<file path="config.mk">
export PLATFORM = asap7
export DESIGN_NAME = mem_arbiter
export DESIGN_NICKNAME = d
export VERILOG_FILES = /design/src/rtl/mem_pkg.sv /design/src/rtl/starve_cnt.sv /design/src/rtl/mem_arbiter.sv
export SDC_FILE = /design/constraint.sdc
export NUM_CORES = 1
export LEC_CHECK = 0
export ABC_AREA = 1
export BUFFER_PORTS_ARGS = -buffer_cell BUFx2_ASAP7_75t_R
export CAP_MARGIN = 20
export CORE_UTILIZATION = 51
export CORNER = TC
export DETAILED_ROUTE_END_ITERATION = 7
export HOLD_SLACK_MARGIN = 5.0
export PLACE_DENSITY = 0.9
export SLEW_MARGIN = 5
export SYNTH_ARGS = -nofsm -noshare
export SYNTH_HDL_FRONTEND = slang
export SYNTH_SLANG_ARGS = --single-unit
export TNS_END_PERCENT = 1
</file>
<file path="constraint.sdc">
# times in ps, capacitances in fF
create_clock -name clk -period 440 [get_ports clk]
set_clock_uncertainty 5 [all_clocks]
set_input_delay 22 -clock clk [delete_from_list [all_inputs] [get_ports clk]]
set_output_delay 22 -clock clk [all_outputs]
set_load 2 [all_outputs]
</file>
<file path="src/rtl/mem_pkg.sv">
// rtl/mem_pkg.sv - shared state and owner encodings for the memory arbiter
package mem_pkg;

  typedef enum logic [1:0] {
    IDLE   = 2'd0,
    ACCESS = 2'd1,
    RESP   = 2'd2
  } state_t;

  typedef enum logic {
    OWN_IF = 1'b0,
    OWN_D  = 1'b1
  } owner_t;

  // Counter width that can hold 0..max, never narrower than one bit.
  function automatic int cnt_width(input int max);
    return (max < 1) ? 1 : $clog2(max + 1);
  endfunction

endpackage

</file>
<file path="src/rtl/starve_cnt.sv">
// rtl/starve_cnt.sv - saturating count of data grants taken while a fetch waits
module starve_cnt
  import mem_pkg::*;
#(
  parameter int STARVE_MAX = 3
) (
  input  logic clk,
  input  logic rst,
  input  logic inc,
  input  logic clr,
  output logic sat
);

  localparam int CW = cnt_width(STARVE_MAX);
  localparam logic [CW-1:0] MAXV = CW'(STARVE_MAX);

  logic [CW-1:0] cnt;

  always_ff @(posedge clk or posedge rst) begin
    if (rst) begin
      cnt <= '0;
    end else if (clr) begin
      cnt <= '0;
    end else if (inc && cnt != MAXV) begin
      cnt <= cnt + 1'b1;
    end
  end

  assign sat = (cnt == MAXV);

endmodule

</file>
<file path="src/rtl/mem_arbiter.sv">
// rtl/mem_arbiter.sv - two-port (fetch/data) arbiter onto one combinational-read memory
module mem_arbiter
  import mem_pkg::*;
#(
  parameter int STARVE_MAX = 3,
  parameter int IDX_W      = 12
) (
  input  logic             clk,
  input  logic             rst,
  input  logic             if_req,
  input  logic [31:0]      if_addr,
  output logic [31:0]      if_rdata,
  output logic             if_ready,
  input  logic             d_rd,
  input  logic             d_wr,
  input  logic [31:0]      d_addr,
  input  logic [31:0]      d_wdata,
  output logic [31:0]      d_rdata,
  output logic             d_ready,
  output logic [IDX_W-1:0] m_idx,
  output logic [31:0]      m_wdata,
  output logic             m_we,
  input  logic [31:0]      m_rdata,
  output logic             busy
);

  state_t state, next_state;
  owner_t owner;
  logic   wr_flag;
  logic   d_req, grant, fetch_win, sat;
  logic   unused_addr_hi;

  assign d_req     = d_rd | d_wr;
  assign grant     = (state == IDLE) && (if_req || d_req);
  // Fetch only wins a contended cycle once the data port has used up its allowance.
  assign fetch_win = if_req && (!d_req || sat);

  assign unused_addr_hi = ^{if_addr[31:IDX_W], d_addr[31:IDX_W]};

  starve_cnt #(.STARVE_MAX(STARVE_MAX)) u_starve (
    .clk (clk),
    .rst (rst),
    .inc (grant && !fetch_win && if_req),
    .clr (grant && fetch_win),
    .sat (sat)
  );

  always_ff @(posedge clk or posedge rst) begin
    if (rst) begin
      state <= IDLE;
    end else begin
      state <= next_state;
    end
  end

  always_comb begin
    next_state = state;
    case (state)
      IDLE:    if (if_req || d_req) next_state = ACCESS;
      ACCESS:  next_state = RESP;
      RESP:    next_state = IDLE;
      default: next_state = IDLE;
    endcase
  end

  always_comb begin
    m_we     = 1'b0;
    busy     = 1'b0;
    if_ready = 1'b0;
    d_ready  = 1'b0;
    case (state)
      ACCESS: begin
        busy = 1'b1;
        m_we = wr_flag;
      end
      RESP: begin
        busy     = 1'b1;
        if_ready = (owner == OWN_IF);
        d_ready  = (owner == OWN_D);
      end
      default: ;
    endcase
  end

  // A simultaneous read+write on the data port is taken as a write.
  always_ff @(posedge clk or posedge rst) begin
    if (rst) begin
      owner   <= OWN_IF;
      wr_flag <= 1'b0;
      m_idx   <= '0;
      m_wdata <= '0;
    end else if (grant) begin
      if (fetch_win) begin
        owner   <= OWN_IF;
        wr_flag <= 1'b0;
        m_idx   <= if_addr[IDX_W-1:0];
      end else begin
        owner   <= OWN_D;
        wr_flag <= d_wr;
        m_idx   <= d_addr[IDX_W-1:0];
        m_wdata <= d_wdata;
      end
    end
  end

  always_ff @(posedge clk or posedge rst) begin
    if (rst) begin
      if_rdata <= '0;
      d_rdata  <= '0;
    end else if (state == ACCESS && !wr_flag) begin
      if (owner == OWN_IF) begin
        if_rdata <= m_rdata;
      end else begin
        d_rdata <= m_rdata;
      end
    end
  end

endmodule

</file>
Yosys cells after proc, flatten, opt, wreduce, memory -nomap -nowiden
Cells that the tools add are included.
Cells by class
  add/subtract/negate cells: 1
  eq/ne operators: 5
  multiplexer cells: 11
  bitwise gates (word level): 3
  reductions and logical operators: 18
Operators by type and width (count)
  12-bit 2-to-1 mux: 1
  1-bit logical AND: 7
  1-bit 2-to-1 mux: 6
  2-bit 2-to-1 mux: 3
  2-bit AND reduction: 3
  2-bit equality test (second input constant): 2
  2-bit case mux with 2 select lines: 1
  1-bit zero test: 3
  2-bit by 1-bit adder with 2-bit output (second input constant): 1
  2-bit by 1-bit equality test with 1-bit output (second input constant): 1
  2-bit zero test: 1
  1-bit logical OR: 2
  2-bit by 1-bit inequality test with 1-bit output (second input constant): 1
  2-bit inequality test (second input constant): 1
  1-bit NOT: 2
  2-bit nonzero test: 1
  2-bit OR reduction: 1
  1-bit bitwise OR: 1
Word-level totals
  bits in registers: 114
  input bits: 133
  output and inout bits: 112
  logic and storage cells: 46

Longest topological paths before layout
Gate-level depths: netlist of run 1.
  depth after elaboration: 10
  depth in mapped cells: 7
  gate-level depth less buffers: 5

Modules after synthesis
From an unflattened synthesis of run 1, not the netlist that was laid out.
Second synthesis, totals
  cell total of the unflattened synthesis: 596
  area, all modules: 86.474 sq um
Modules (own cells, without submodules)
  mem_arbiter: instances 1, cells each 582, area each 84.710 sq um, seq. area each 42.457 sq um
  starve_cnt: instances 1, cells each 14, area each 1.764 sq um, seq. area each 0.758 sq um

Worst setup path before layout of run 1
No wires, ideal clock.
  path type: register to register
  from: reg state[0]
  to: reg if_rdata[10]
  setup time: 23.8 ps
  arrival time: 220.0 ps
  required time: 411.2 ps
  slack: 191.1 ps
  cell stages (with the launch flop): 7
  path buffers: 1
  period minus slack after synthesis: 248.9 ps
  cells stage by stage: DFFASRHQNx1 > INVx1 > AND3x4 > NAND2x2 > BUFx12f > NAND2x1 > OAI21x1
On the way
  word-level cells in the longest chain between the ends: 3
RTL lines
  start, declared: RTL line mem_arbiter.sv:27  | state_t state, next_state;
  start signal, assigned: RTL line mem_arbiter.sv:52  | state <= next_state;
  2-bit by 1-bit equality test with 1-bit output: RTL line mem_arbiter.sv:110  | end else if (state == ACCESS && !wr_flag) begin
  1-bit logical AND: RTL line mem_arbiter.sv:110
  2-bit AND reduction (no source line)
  end signal, assigned: RTL line mem_arbiter.sv:112  | if_rdata <= m_rdata;
  end, declared: RTL line mem_arbiter.sv:12  | output logic [31:0] if_rdata,
No other way between the ends.
A chain may end at the register's enable or synchronous reset.

Worst setup path in the final report of run 1
  from: reg state[0]
  to: reg if_rdata[12]
Same word-level chain as after synthesis.

==> impl_metrics.csv, run 1 <==
group,metric,value,unit
place,dpl.hpwl,1200,um
detailed_routing,via_count,7866,
layout,final_nets,1345,
floorplanning,core_area,162,um^2
setup_path,startpoint,"state[0]",
timing,max_slew_margin,26.7,%
setup_path,worstReg2RegStart,"state[0]",
detailed_routing,remaining_drc_errors,0,
setup_path,required,509,ps
floorplanning,rows,47,
power_and_ir_drop,comb_power_share,52.3,%
global_route,grt.overflow.total,0,
status,outcome,"complete, no violations",
floorplanning,die_w,14.8,um
layout,area_delta_synth_final,59.7,%
global_route,grt_max_degree,65,
detailed_routing,postRouteAntennaNets,0,
floorplanning,die_y,14.8,um
floorplanning,dieArea,218,um^2
cts,clk_latency,83,ps
detailed_routing,routed_wl,2550,um
layout,n_fill_cell,559,
setup_path,crit_fanout,64,
synth,yosysTopAreaCell,"DFFASRHQNx1",
synth,synth.avg_cell_area,0.150,um^2
floorplanning,start_util,51.5,%
timing,slew_violations,0,
setup_path,critPathArrivalTime,423,ps
power_and_ir_drop,power.density,15500,mW/mm^2
power_and_ir_drop,switchingPower,0.844,mW
synth,synth_top_cells_by_area,"DFFASRHQNx1, OAI21x1, NAND2x1",
timing,setup_violations,0,
setup_path,path_class,"flop to flop",
global_route,track_usage,12.0,%
cts,cts_max_level,4,
detailed_routing,drt_iter0_drc,131,
cts,cts_buffer_depth,2,
cts,clk_pin_slew,15,ps
global_route,grt_pass1_vias,6770,
detailed_routing,wl_per_cell,1.93,um
min_path,min_from,"m_rdata[8]",
floorplanning,num_io_pins,245,
timing,finalCriticalPeriod,354,ps
layout,drive_gt1_share,48.2,%
setup_path,rrSetupSlack,86,ps
setup_path,cp-start-kind,"flop",
layout,antenna_cells,0,
global_route,grt_pass1_wl,3260,um
timing,final.setup.tns,0,ps
power_and_ir_drop,p_seq_share,30.1,%
detailed_routing,post_drt_via_cell_ratio,5.96,
synth,synthesis.area,83.3,um^2
timing,setup_ws,86.1,ps
power_and_ir_drop,p_clk_share,17.6,%
timing,finalCritPeriodShare,80.4,%
setup_path,end_kind,"flop",
detailed_routing,drt-pass1-iter-count,4,
timing,fmax,2830,MHz
cts,cts_tree,"done",
synth,ys_ff_latch,114,
power_and_ir_drop,switching_share,41.1,%
synth,postSynthCellCount,557,
run,max-cap-violations,0,
min_path,worstHoldPathType,"input port to flop",
place,gp_congestion,0.563,
place,dp_slack,150,ps
cts,cts.sink_count,114,
synth,yosys.area.top_type_share,51.9,%
cts,cts_buffers,17,
synth,yosysUniqueCellTypes,22,
place,portBuffers,204,
power_and_ir_drop,ir_drop,5.69,mV
cts,cts_root_buffer,"BUFx4",
timing,hold_viol,0,
timing,tightest_slew,235,ps
synth,yosysWarnings,1,
power_and_ir_drop,p_leak,91.8,nW
timing,rsz0062_at_grt,"no",
power_and_ir_drop,internal_power,1.21,mW
synth,yosysSeqAreaShare,51.9,%
## per-layer routing
metal / vias up / wire length, um / GRT usage, %
M6: 0 / 0 / 0
M7: - / 0 / 0
M4: 162 / 310 / 5.96
M1: 2863 / - / -
M2: 4132 / 675 / 22.3
M3: 709 / 1400 / 26.2
M5: 0 / 153 / 4.15
## power groups by stage
stage          clock [mW]  sequential, mW  combinational, mW
2_1_floorplan           0           0.606              0.684
4_1_cts             0.359           0.609              0.985
5_1_grt             0.374           0.626               1.12
3_5_place_dp            0           0.614              0.869
3_3_place_gp            0           0.612              0.858
6_report            0.361           0.619               1.08
## final cells by class
class                           instances  area (um^2)  area share [%]
Clock buffer                           26         4.86            3.65
Clock inverter                          6        0.467           0.351
Inverter                              152         6.69            5.03
Multi-Input combinational cell        263         29.5            22.2
Timing Repair Buffer                  550         40.5            30.5
Tie cell                              114         4.99            3.75
Sequential cell                       114         43.2            32.5
Tap cell                               94         2.74            2.06
## stage by stage
step / cell area [um^2] / utilization [%] / power, mW / instances / hold WS, ps
after detailed placement: 103 / 63.6 / 1.48 / 947 / 43.9
after CTS: 123 / 75.9 / 1.95 / 1179 / -41.4
after floorplan: 88.2 / - / 1.29 / 670 / 24.5
after global routing: 133 / 82.2 / 2.12 / 1319 / 6.04
after global placement: 103 / 63.6 / 1.47 / 947 / 43.4
final: 133 / 82.2 / 2.06 / 1319 / 8.43
## worst max-delay path: stages, from the launching register on
cell and delay (ps):
DFFASRHQNx1 86, INVx1 28, AND3x4 35, NAND2x2 10, BUFx6f 35, NAND2x1 46
OAI21x1 17, BUFx2 26
## Yosys cell counts
master	n
INVx1	151
DFFASRHQNx1	114
OAI21x1	99
NAND2x1	78
NAND3x1	32
AOI21x1	25
NOR2x1	16
BUFx6f	7
BUFx12f	6
BUFx2	5
BUFx3	5
BUFx4f	4
NAND2x2	4
AND3x1	3
AND2x2	1
AND3x4	1
AO21x1	1
AOI22x1	1
INVx2	1
OAI22x1	1
TIEHIx1	1
XOR2x2	1
## cells by family (layout without fill, tap and decap cells)
group           count (synthesis)  in the layout  share of synthesized area [%]
compound gates                127            127                           17.8
xor+xnor                        1              1                          0.193
buf+inv                       179            734                           12.6
flops                         114            114                           51.9
other cells                     1            114                         0.0525
simple gates                  135            135                           17.4
## registers in the layout, summed over array words and instances (netlist names)
signal        cells
wr_flag           1
state             2
m_idx            12
m_wdata          32
owner             1
u_starve.cnt      2
if_rdata         32
d_rdata          32
## timing repair
action / CTS / global route
gates resized for setup: 0 / 0
endpoints found under the hold margin: 173 / 112
hold buffers: 200 / 140
setup buffers: 0 / 0
## worst paths after layout
path                           endpoint  cells after the start
max                        if_rdata[12]                      7
min                         if_rdata[8]                      6
max reg2reg                if_rdata[12]                      7
min reg2reg                 m_wdata[19]                      1
max in group asynchronous    m_wdata[6]                      6
min in group asynchronous   d_rdata[10]                      5
## cells in the final DEF, fill, tap and decap left out, types with 2 or more instances in the layout
cell type / n
BUFx6f: 4
BUFx8: 3
DFFASRHQNx1: 114
AOI21x1: 25
INVx3: 5
INVx1: 150
INVx4: 2
AND3x1: 3
BUFx10: 21
NAND3x1: 32
OAI21x1: 99
NAND2x2: 4
BUFx2: 546
TIEHIx1: 114
NOR2x1: 16
NAND2x1: 78
(Power assumes the default switching activity.)
==> run 2, diff against run 1 <==
clock period = 340 ps   (was 440 ps; I/O delays follow)
==> run 2 against run 1 <==
- final area rose by 1.7%
- via count increased by 3.6%
- die area unchanged
- critical path depth unchanged
- fmax up 11%
- non-clock buffer count up 26
- sequential share of layout area down 0.55 points
- routed wire length rose by 7.5%
- clock-buffer cell count is 1 higher
- register-to-register slack worse by 66 ps
- flip-flop and latch count unchanged
- utilization increased by 1.4 points
- critical endpoint is now m_idx[1]
- largest cell class unchanged
- highest routed layer unchanged
==> impl_metrics.csv, run 2 (synthesis gave the netlist of run 1 again) <==
group,metric,value,unit
timing,rsz0062_at_grt,"no",
power_and_ir_drop,internal_power,1.62,mW
power_and_ir_drop,p_clk_share,17.8,%
power_and_ir_drop,p_seq_share,29.3,%
layout,multiInputGateArea,29.5,um^2
cts,cts_root_buffer,"BUFx4",
layout,area_delta_synth_final,62.4,%
timing,slew_violations,0,
floorplanning,die_y,14.8,um
place,dpl.hpwl,1230,um
cts,cts.sink_count,114,
cts,clk_latency,82,ps
timing,tightest_slew,246,ps
timing,fmax,3120,MHz
global_route,grt.overflow.total,0,
timing,finalCriticalPeriod,320,ps
global_route,grt_busiest_layer,"M3",
setup_path,end_kind,"flop",
layout,drive_gt1_share,49.3,%
run,max-cap-violations,0,
layout,layout_common_cells,"BUFx2, INVx1, DFFASRHQNx1, TIEHIx1, OAI21x1",
layout,mostFrequentLayoutCell,"BUFx2",
detailed_routing,post_drt_via_cell_ratio,6.06,
detailed_routing,postRouteAntennaNets,0,
setup_path,crit_fanout,34,
floorplanning,rows,47,
cts,cts_setup_buffers,0,
cts,cts_max_level,4,
setup_path,required,399,ps
cts,cts_tree,"done",
layout,largestRegisters,"d_rdata (32), if_rdata (32), m_wdata (32)",
global_route,grt_pass1_wl,3360,um
power_and_ir_drop,p_total,2.74,mW
floorplanning,start_util,51.5,%
floorplanning,die_w,14.8,um
global_route,grt_pass1_vias,6867,
min_path,worstHoldPathType,"input port to flop",
setup_path,cp-start-kind,"flop",
timing,setup_violations,0,
detailed_routing,wl_per_cell,2.03,um
global_route,grt_use_m3,26.3,%
power_and_ir_drop,switching_share,40.9,%
status,outcome,"complete, no violations",
layout,antenna_cells,0,
layout,final_cells,1345,
setup_path,path_class,"flop to flop",
detailed_routing,remaining_drc_errors,0,
global_route,track_usage,12.3,%
layout,final_nets,1371,
global_route,grt_max_degree,115,
detailed_routing,drt_iter0_drc,184,
detailed_routing,via_count,8146,
power_and_ir_drop,ir_drop,6.29,mV
power_and_ir_drop,p_leak,95.1,nW
detailed_routing,routed_wl,2740,um
global_route,m2_usage,24.0,%
timing,finalCritPeriodShare,94.2,%
detailed_routing,drt-pass1-iter-count,4,
layout,regArea,43.2,um^2
cts,cts_buffer_depth,2,
timing,hold_viol,0,
layout,n_fill_cell,529,
place,portBuffers,204,
power_and_ir_drop,power.density,20200,mW/mm^2
timing,final.setup.tns,0,ps
power_and_ir_drop,comb_power_share,52.9,%
power_and_ir_drop,switchingPower,1.12,mW
floorplanning,dieArea,218,um^2
floorplanning,num_io_pins,245,
global_route,use_m4,5.32,%
timing,max_slew_margin,23.0,%
floorplanning,core_area,162,um^2
cts,clk_pin_slew,15,ps
cts,cts_buffers,17,
place,gp_congestion,0.572,
place,post-place-cells,953,
setup_path,critPathArrivalTime,379,ps
-- run 2: changes by cell type in the layout (fill, tap and decap cells not counted) --
cell,previous run,this run
BUFx10,21,23
BUFx2,546,566
BUFx3,1,4
BUFx6f,4,8
BUFx8,3,1
INVx4,2,1
-- run 2: power groups by stage --
stage	Combinational, mW	Clock, mW	Sequential (mW)
floorplan	0.885	0	0.785
global placement	1.12	0	0.792
detailed placement	1.14	0	0.795
CTS	1.30	0.480	0.788
global route	1.50	0.500	0.810
finish	1.45	0.486	0.803
-- run 2: per-layer routing --
layer / wire length, um / share of wire, %
M2: 708 / 26
M3: 1490 / 54
M4: 349 / 13
M5: 187 / 6.8
M6: 0 / 0
M7: 0 / 0
-- run 2: cell type report --
type	count	share of cell area, %
timing repair buffer	576	31.5
clock inverter	5	0.280
tie	114	3.69
inverter	152	4.95
clock buffer	27	3.78
tap	94	2.03
multi-input combinational	263	21.8
sequential	114	31.9
-- run 2: critical path, stage by stage (launching register included) --
cell and delay, ps:
DFFASRHQNx1 67, NOR2x1 22, OAI21x1 26, BUFx3 72
AOI21x1 25, BUFx2 28, AOI21x1 12, BUFx2 22
-- run 2: path summary, 6_finish.rpt --
kind                                  from          end  slack [ps]  cells after the start
max                        u_starve.cnt[1]     m_idx[1]          20                      7
max in group asynchronous              rst  if_rdata[7]         228                      6
max reg2reg                u_starve.cnt[1]     m_idx[1]          20                      7
min                             if_addr[2]     m_idx[2]           7                      6
min reg2reg                    m_wdata[17]  m_wdata[17]          51                      1
min in group asynchronous              rst  m_wdata[31]          18                      6
-- run 2: through the flow --
step	util, %	area, um^2	hold slack (ps)	setup slack, ps
2_1_floorplan	-	88.2	19.5	13.1
3_3_place_gp	64.0	104	38.4	58.9
3_5_place_dp	64.0	104	38.9	53.0
4_1_cts	76.4	124	-45.7	36.3
5_1_grt	83.6	135	3.85	11.7
6_report	83.6	135	6.72	19.8
-- run 2: timing repair --
| item | 4_1_cts | 5_1_grt |
|---|---|---|
| hold buffers | 199 | 161 |
| hold endpoints to repair | 226 | 135 |
| gates resized for setup | 0 | 0 |
==> run 3, diff against run 2 <==
CORE_ASPECT_RATIO = 2   (was default)
==> run 3 against run 2 <==
- power down 1.5%
- routed wire length decreased by 0.48%
- via count is 0.41% lower
- register-to-register slack worse by 3 ps
- largest cell class unchanged
==> impl_metrics.csv, run 3 (synthesis gave the netlist of run 1 again) <==
group,metric,value,unit
setup_path,r2r-end,"if_rdata[15]",
detailed_routing,post_drt_via_cell_ratio,5.86,
cts,cts_root_buffer,"BUFx4",
setup_path,path_class,"flop to flop",
layout,layout_common_cells,"BUFx2, INVx1, DFFASRHQNx1, TIEHIx1, OAI21x1",
detailed_routing,via_count,8113,
floorplanning,rows,66,
power_and_ir_drop,ir_drop,6.46,mV
power_and_ir_drop,p_leak,94.6,nW
timing,holdWs,6.28,ps
detailed_routing,drt_iter0_drc,169,
setup_path,cp-start-kind,"flop",
timing,rsz0062_at_grt,"no",
timing,tightest_slew,197,ps
cts,cts_setup_buffers,0,
place,post-place-cells,989,
timing,final.setup.tns,0,ps
layout,antenna_cells,0,
place,dp_slack,42.4,ps
setup_path,r2r_cells,7,
detailed_routing,remaining_drc_errors,0,
place,dpl-instance-area,105,um^2
detailed_routing,wl_per_cell,1.97,um
setup_path,crit_fanout,29,
floorplanning,core_area,160,um^2
setup_path,required,398,ps
detailed_routing,postRouteAntennaNets,0,
global_route,grt_pass1_vias,6944,
cts,cts_buffers,17,
cts,cts_max_level,4,
setup_path,cp-endpoint,"if_rdata[15]",
cts,cts.sink_count,114,
floorplanning,die_y,20.1,um
floorplanning,num_io_pins,245,
timing,max_slew_margin,38.5,%
min_path,holdPathStages,6,
timing,slew_violations,0,
global_route,track_usage,11.9,%
global_route,grt_pass1_wl,3380,um
layout,area_delta_synth_final,63.4,%
timing,setup_ws,16.6,ps
layout,n_fill_cell,491,
cts,clk_pin_slew,16,ps
layout,drive_gt1_share,49.4,%
floorplanning,die_w,11.0,um
timing,fmax,3090,MHz
layout,regArea,43.2,um^2
layout,final_util,85.2,%
run,max-cap-violations,0,
layout,largestRegisters,"d_rdata (32), if_rdata (32), m_wdata (32)",
timing,finalCriticalPeriod,323,ps
place,portBuffers,204,
power_and_ir_drop,p_total,2.69,mW
floorplanning,start_util,52.1,%
timing,setup_violations,0,
setup_path,end_kind,"flop",
layout,final_cell_area,136,um^2
layout,final_nets,1372,
place,dpl.hpwl,1300,um
global_route,grt_max_degree,51,
layout,multiInputGateArea,29.5,um^2
global_route,grt.overflow.total,0,
status,outcome,"complete, no violations",
min_path,worstHoldPathType,"input port to flop",
timing,hold_viol,0,
setup_path,worstReg2RegStart,"state[0]",
layout,final_cells,1384,
cts,cts_tree,"done",
power_and_ir_drop,power.density,19800,mW/mm^2
setup_path,startpoint,"state[0]",
place,gp_congestion,0.565,
detailed_routing,routed_wl,2720,um
setup_path,rrSetupSlack,17,ps
cts,clk_latency,83,ps
layout,mostFrequentLayoutCell,"BUFx2",
cts,cts_buffer_depth,2,
floorplanning,dieArea,221,um^2
timing,finalCritPeriodShare,95.1,%
setup_path,critPathArrivalTime,382,ps
detailed_routing,drt-pass1-iter-count,3,
[run 3: cell types whose count changed in the layout (fill, tap and decap cells not counted), sizes merged]
cell	previous run	this run
INV	157	163
BUF	603	598
[run 3: area by class of cell]
type	instances	share of cell area (%)
sequential	114	31.8
timing repair buffer	577	31.4
multi-input combinational	263	21.7
inverter	152	4.92
tie	114	3.66
clock buffer	21	3.05
tap	132	2.83
clock inverter	11	0.664
[run 3: critical path: stages, from the launching register on]
cell	delay (ps)
DFFASRHQNx1	86
INVx1	25
AND3x4	34
NAND2x2	38
BUFx6f	49
NAND2x1	20
OAI21x1	10
BUFx2	21
[run 3: per-layer routing]
| metal | global-route usage (%) | routed length [um] | up-vias |
|---|---|---|---|
| M1 | - | - | 2917 |
| M6 | 0 | 0 | 2 |
| M3 | 26.8 | 1540 | 757 |
| M7 | 0 | 2 | - |
| M5 | 6.06 | 180 | 2 |
| M2 | 21.3 | 720 | 4275 |
| M4 | 3.72 | 282 | 160 |
[run 3: worst min path at each step]
| stage | from | endpoint | slack, ps |
|---|---|---|---|
| 6_report | d_wdata[27] | m_wdata[27] | 6 |
| 5_1_grt | d_wdata[21] | m_wdata[21] | 6 |
| 4_1_cts | m_rdata[2] | d_rdata[2] | -47 |
| 3_5_place_dp | d_addr[2] | m_idx[2] | 39 |
| 3_3_place_gp | d_addr[3] | m_idx[3] | 38 |
| 2_1_floorplan | d_wr | wr_flag | 20 |
[run 3: where the power goes]
group / leakage (nW) / switching, mW / internal (mW)
logic: 67.6 / 0.828 / 0.616
clock network: 7.21 / 0.184 / 0.265
registers: 19.8 / 0.112 / 0.690
[run 3: timing repair]
action	4_1_cts	5_1_grt
endpoints found under the setup margin	0	0
hold endpoints to repair	155	94
hold buffers	206	157
resized for setup	0	0
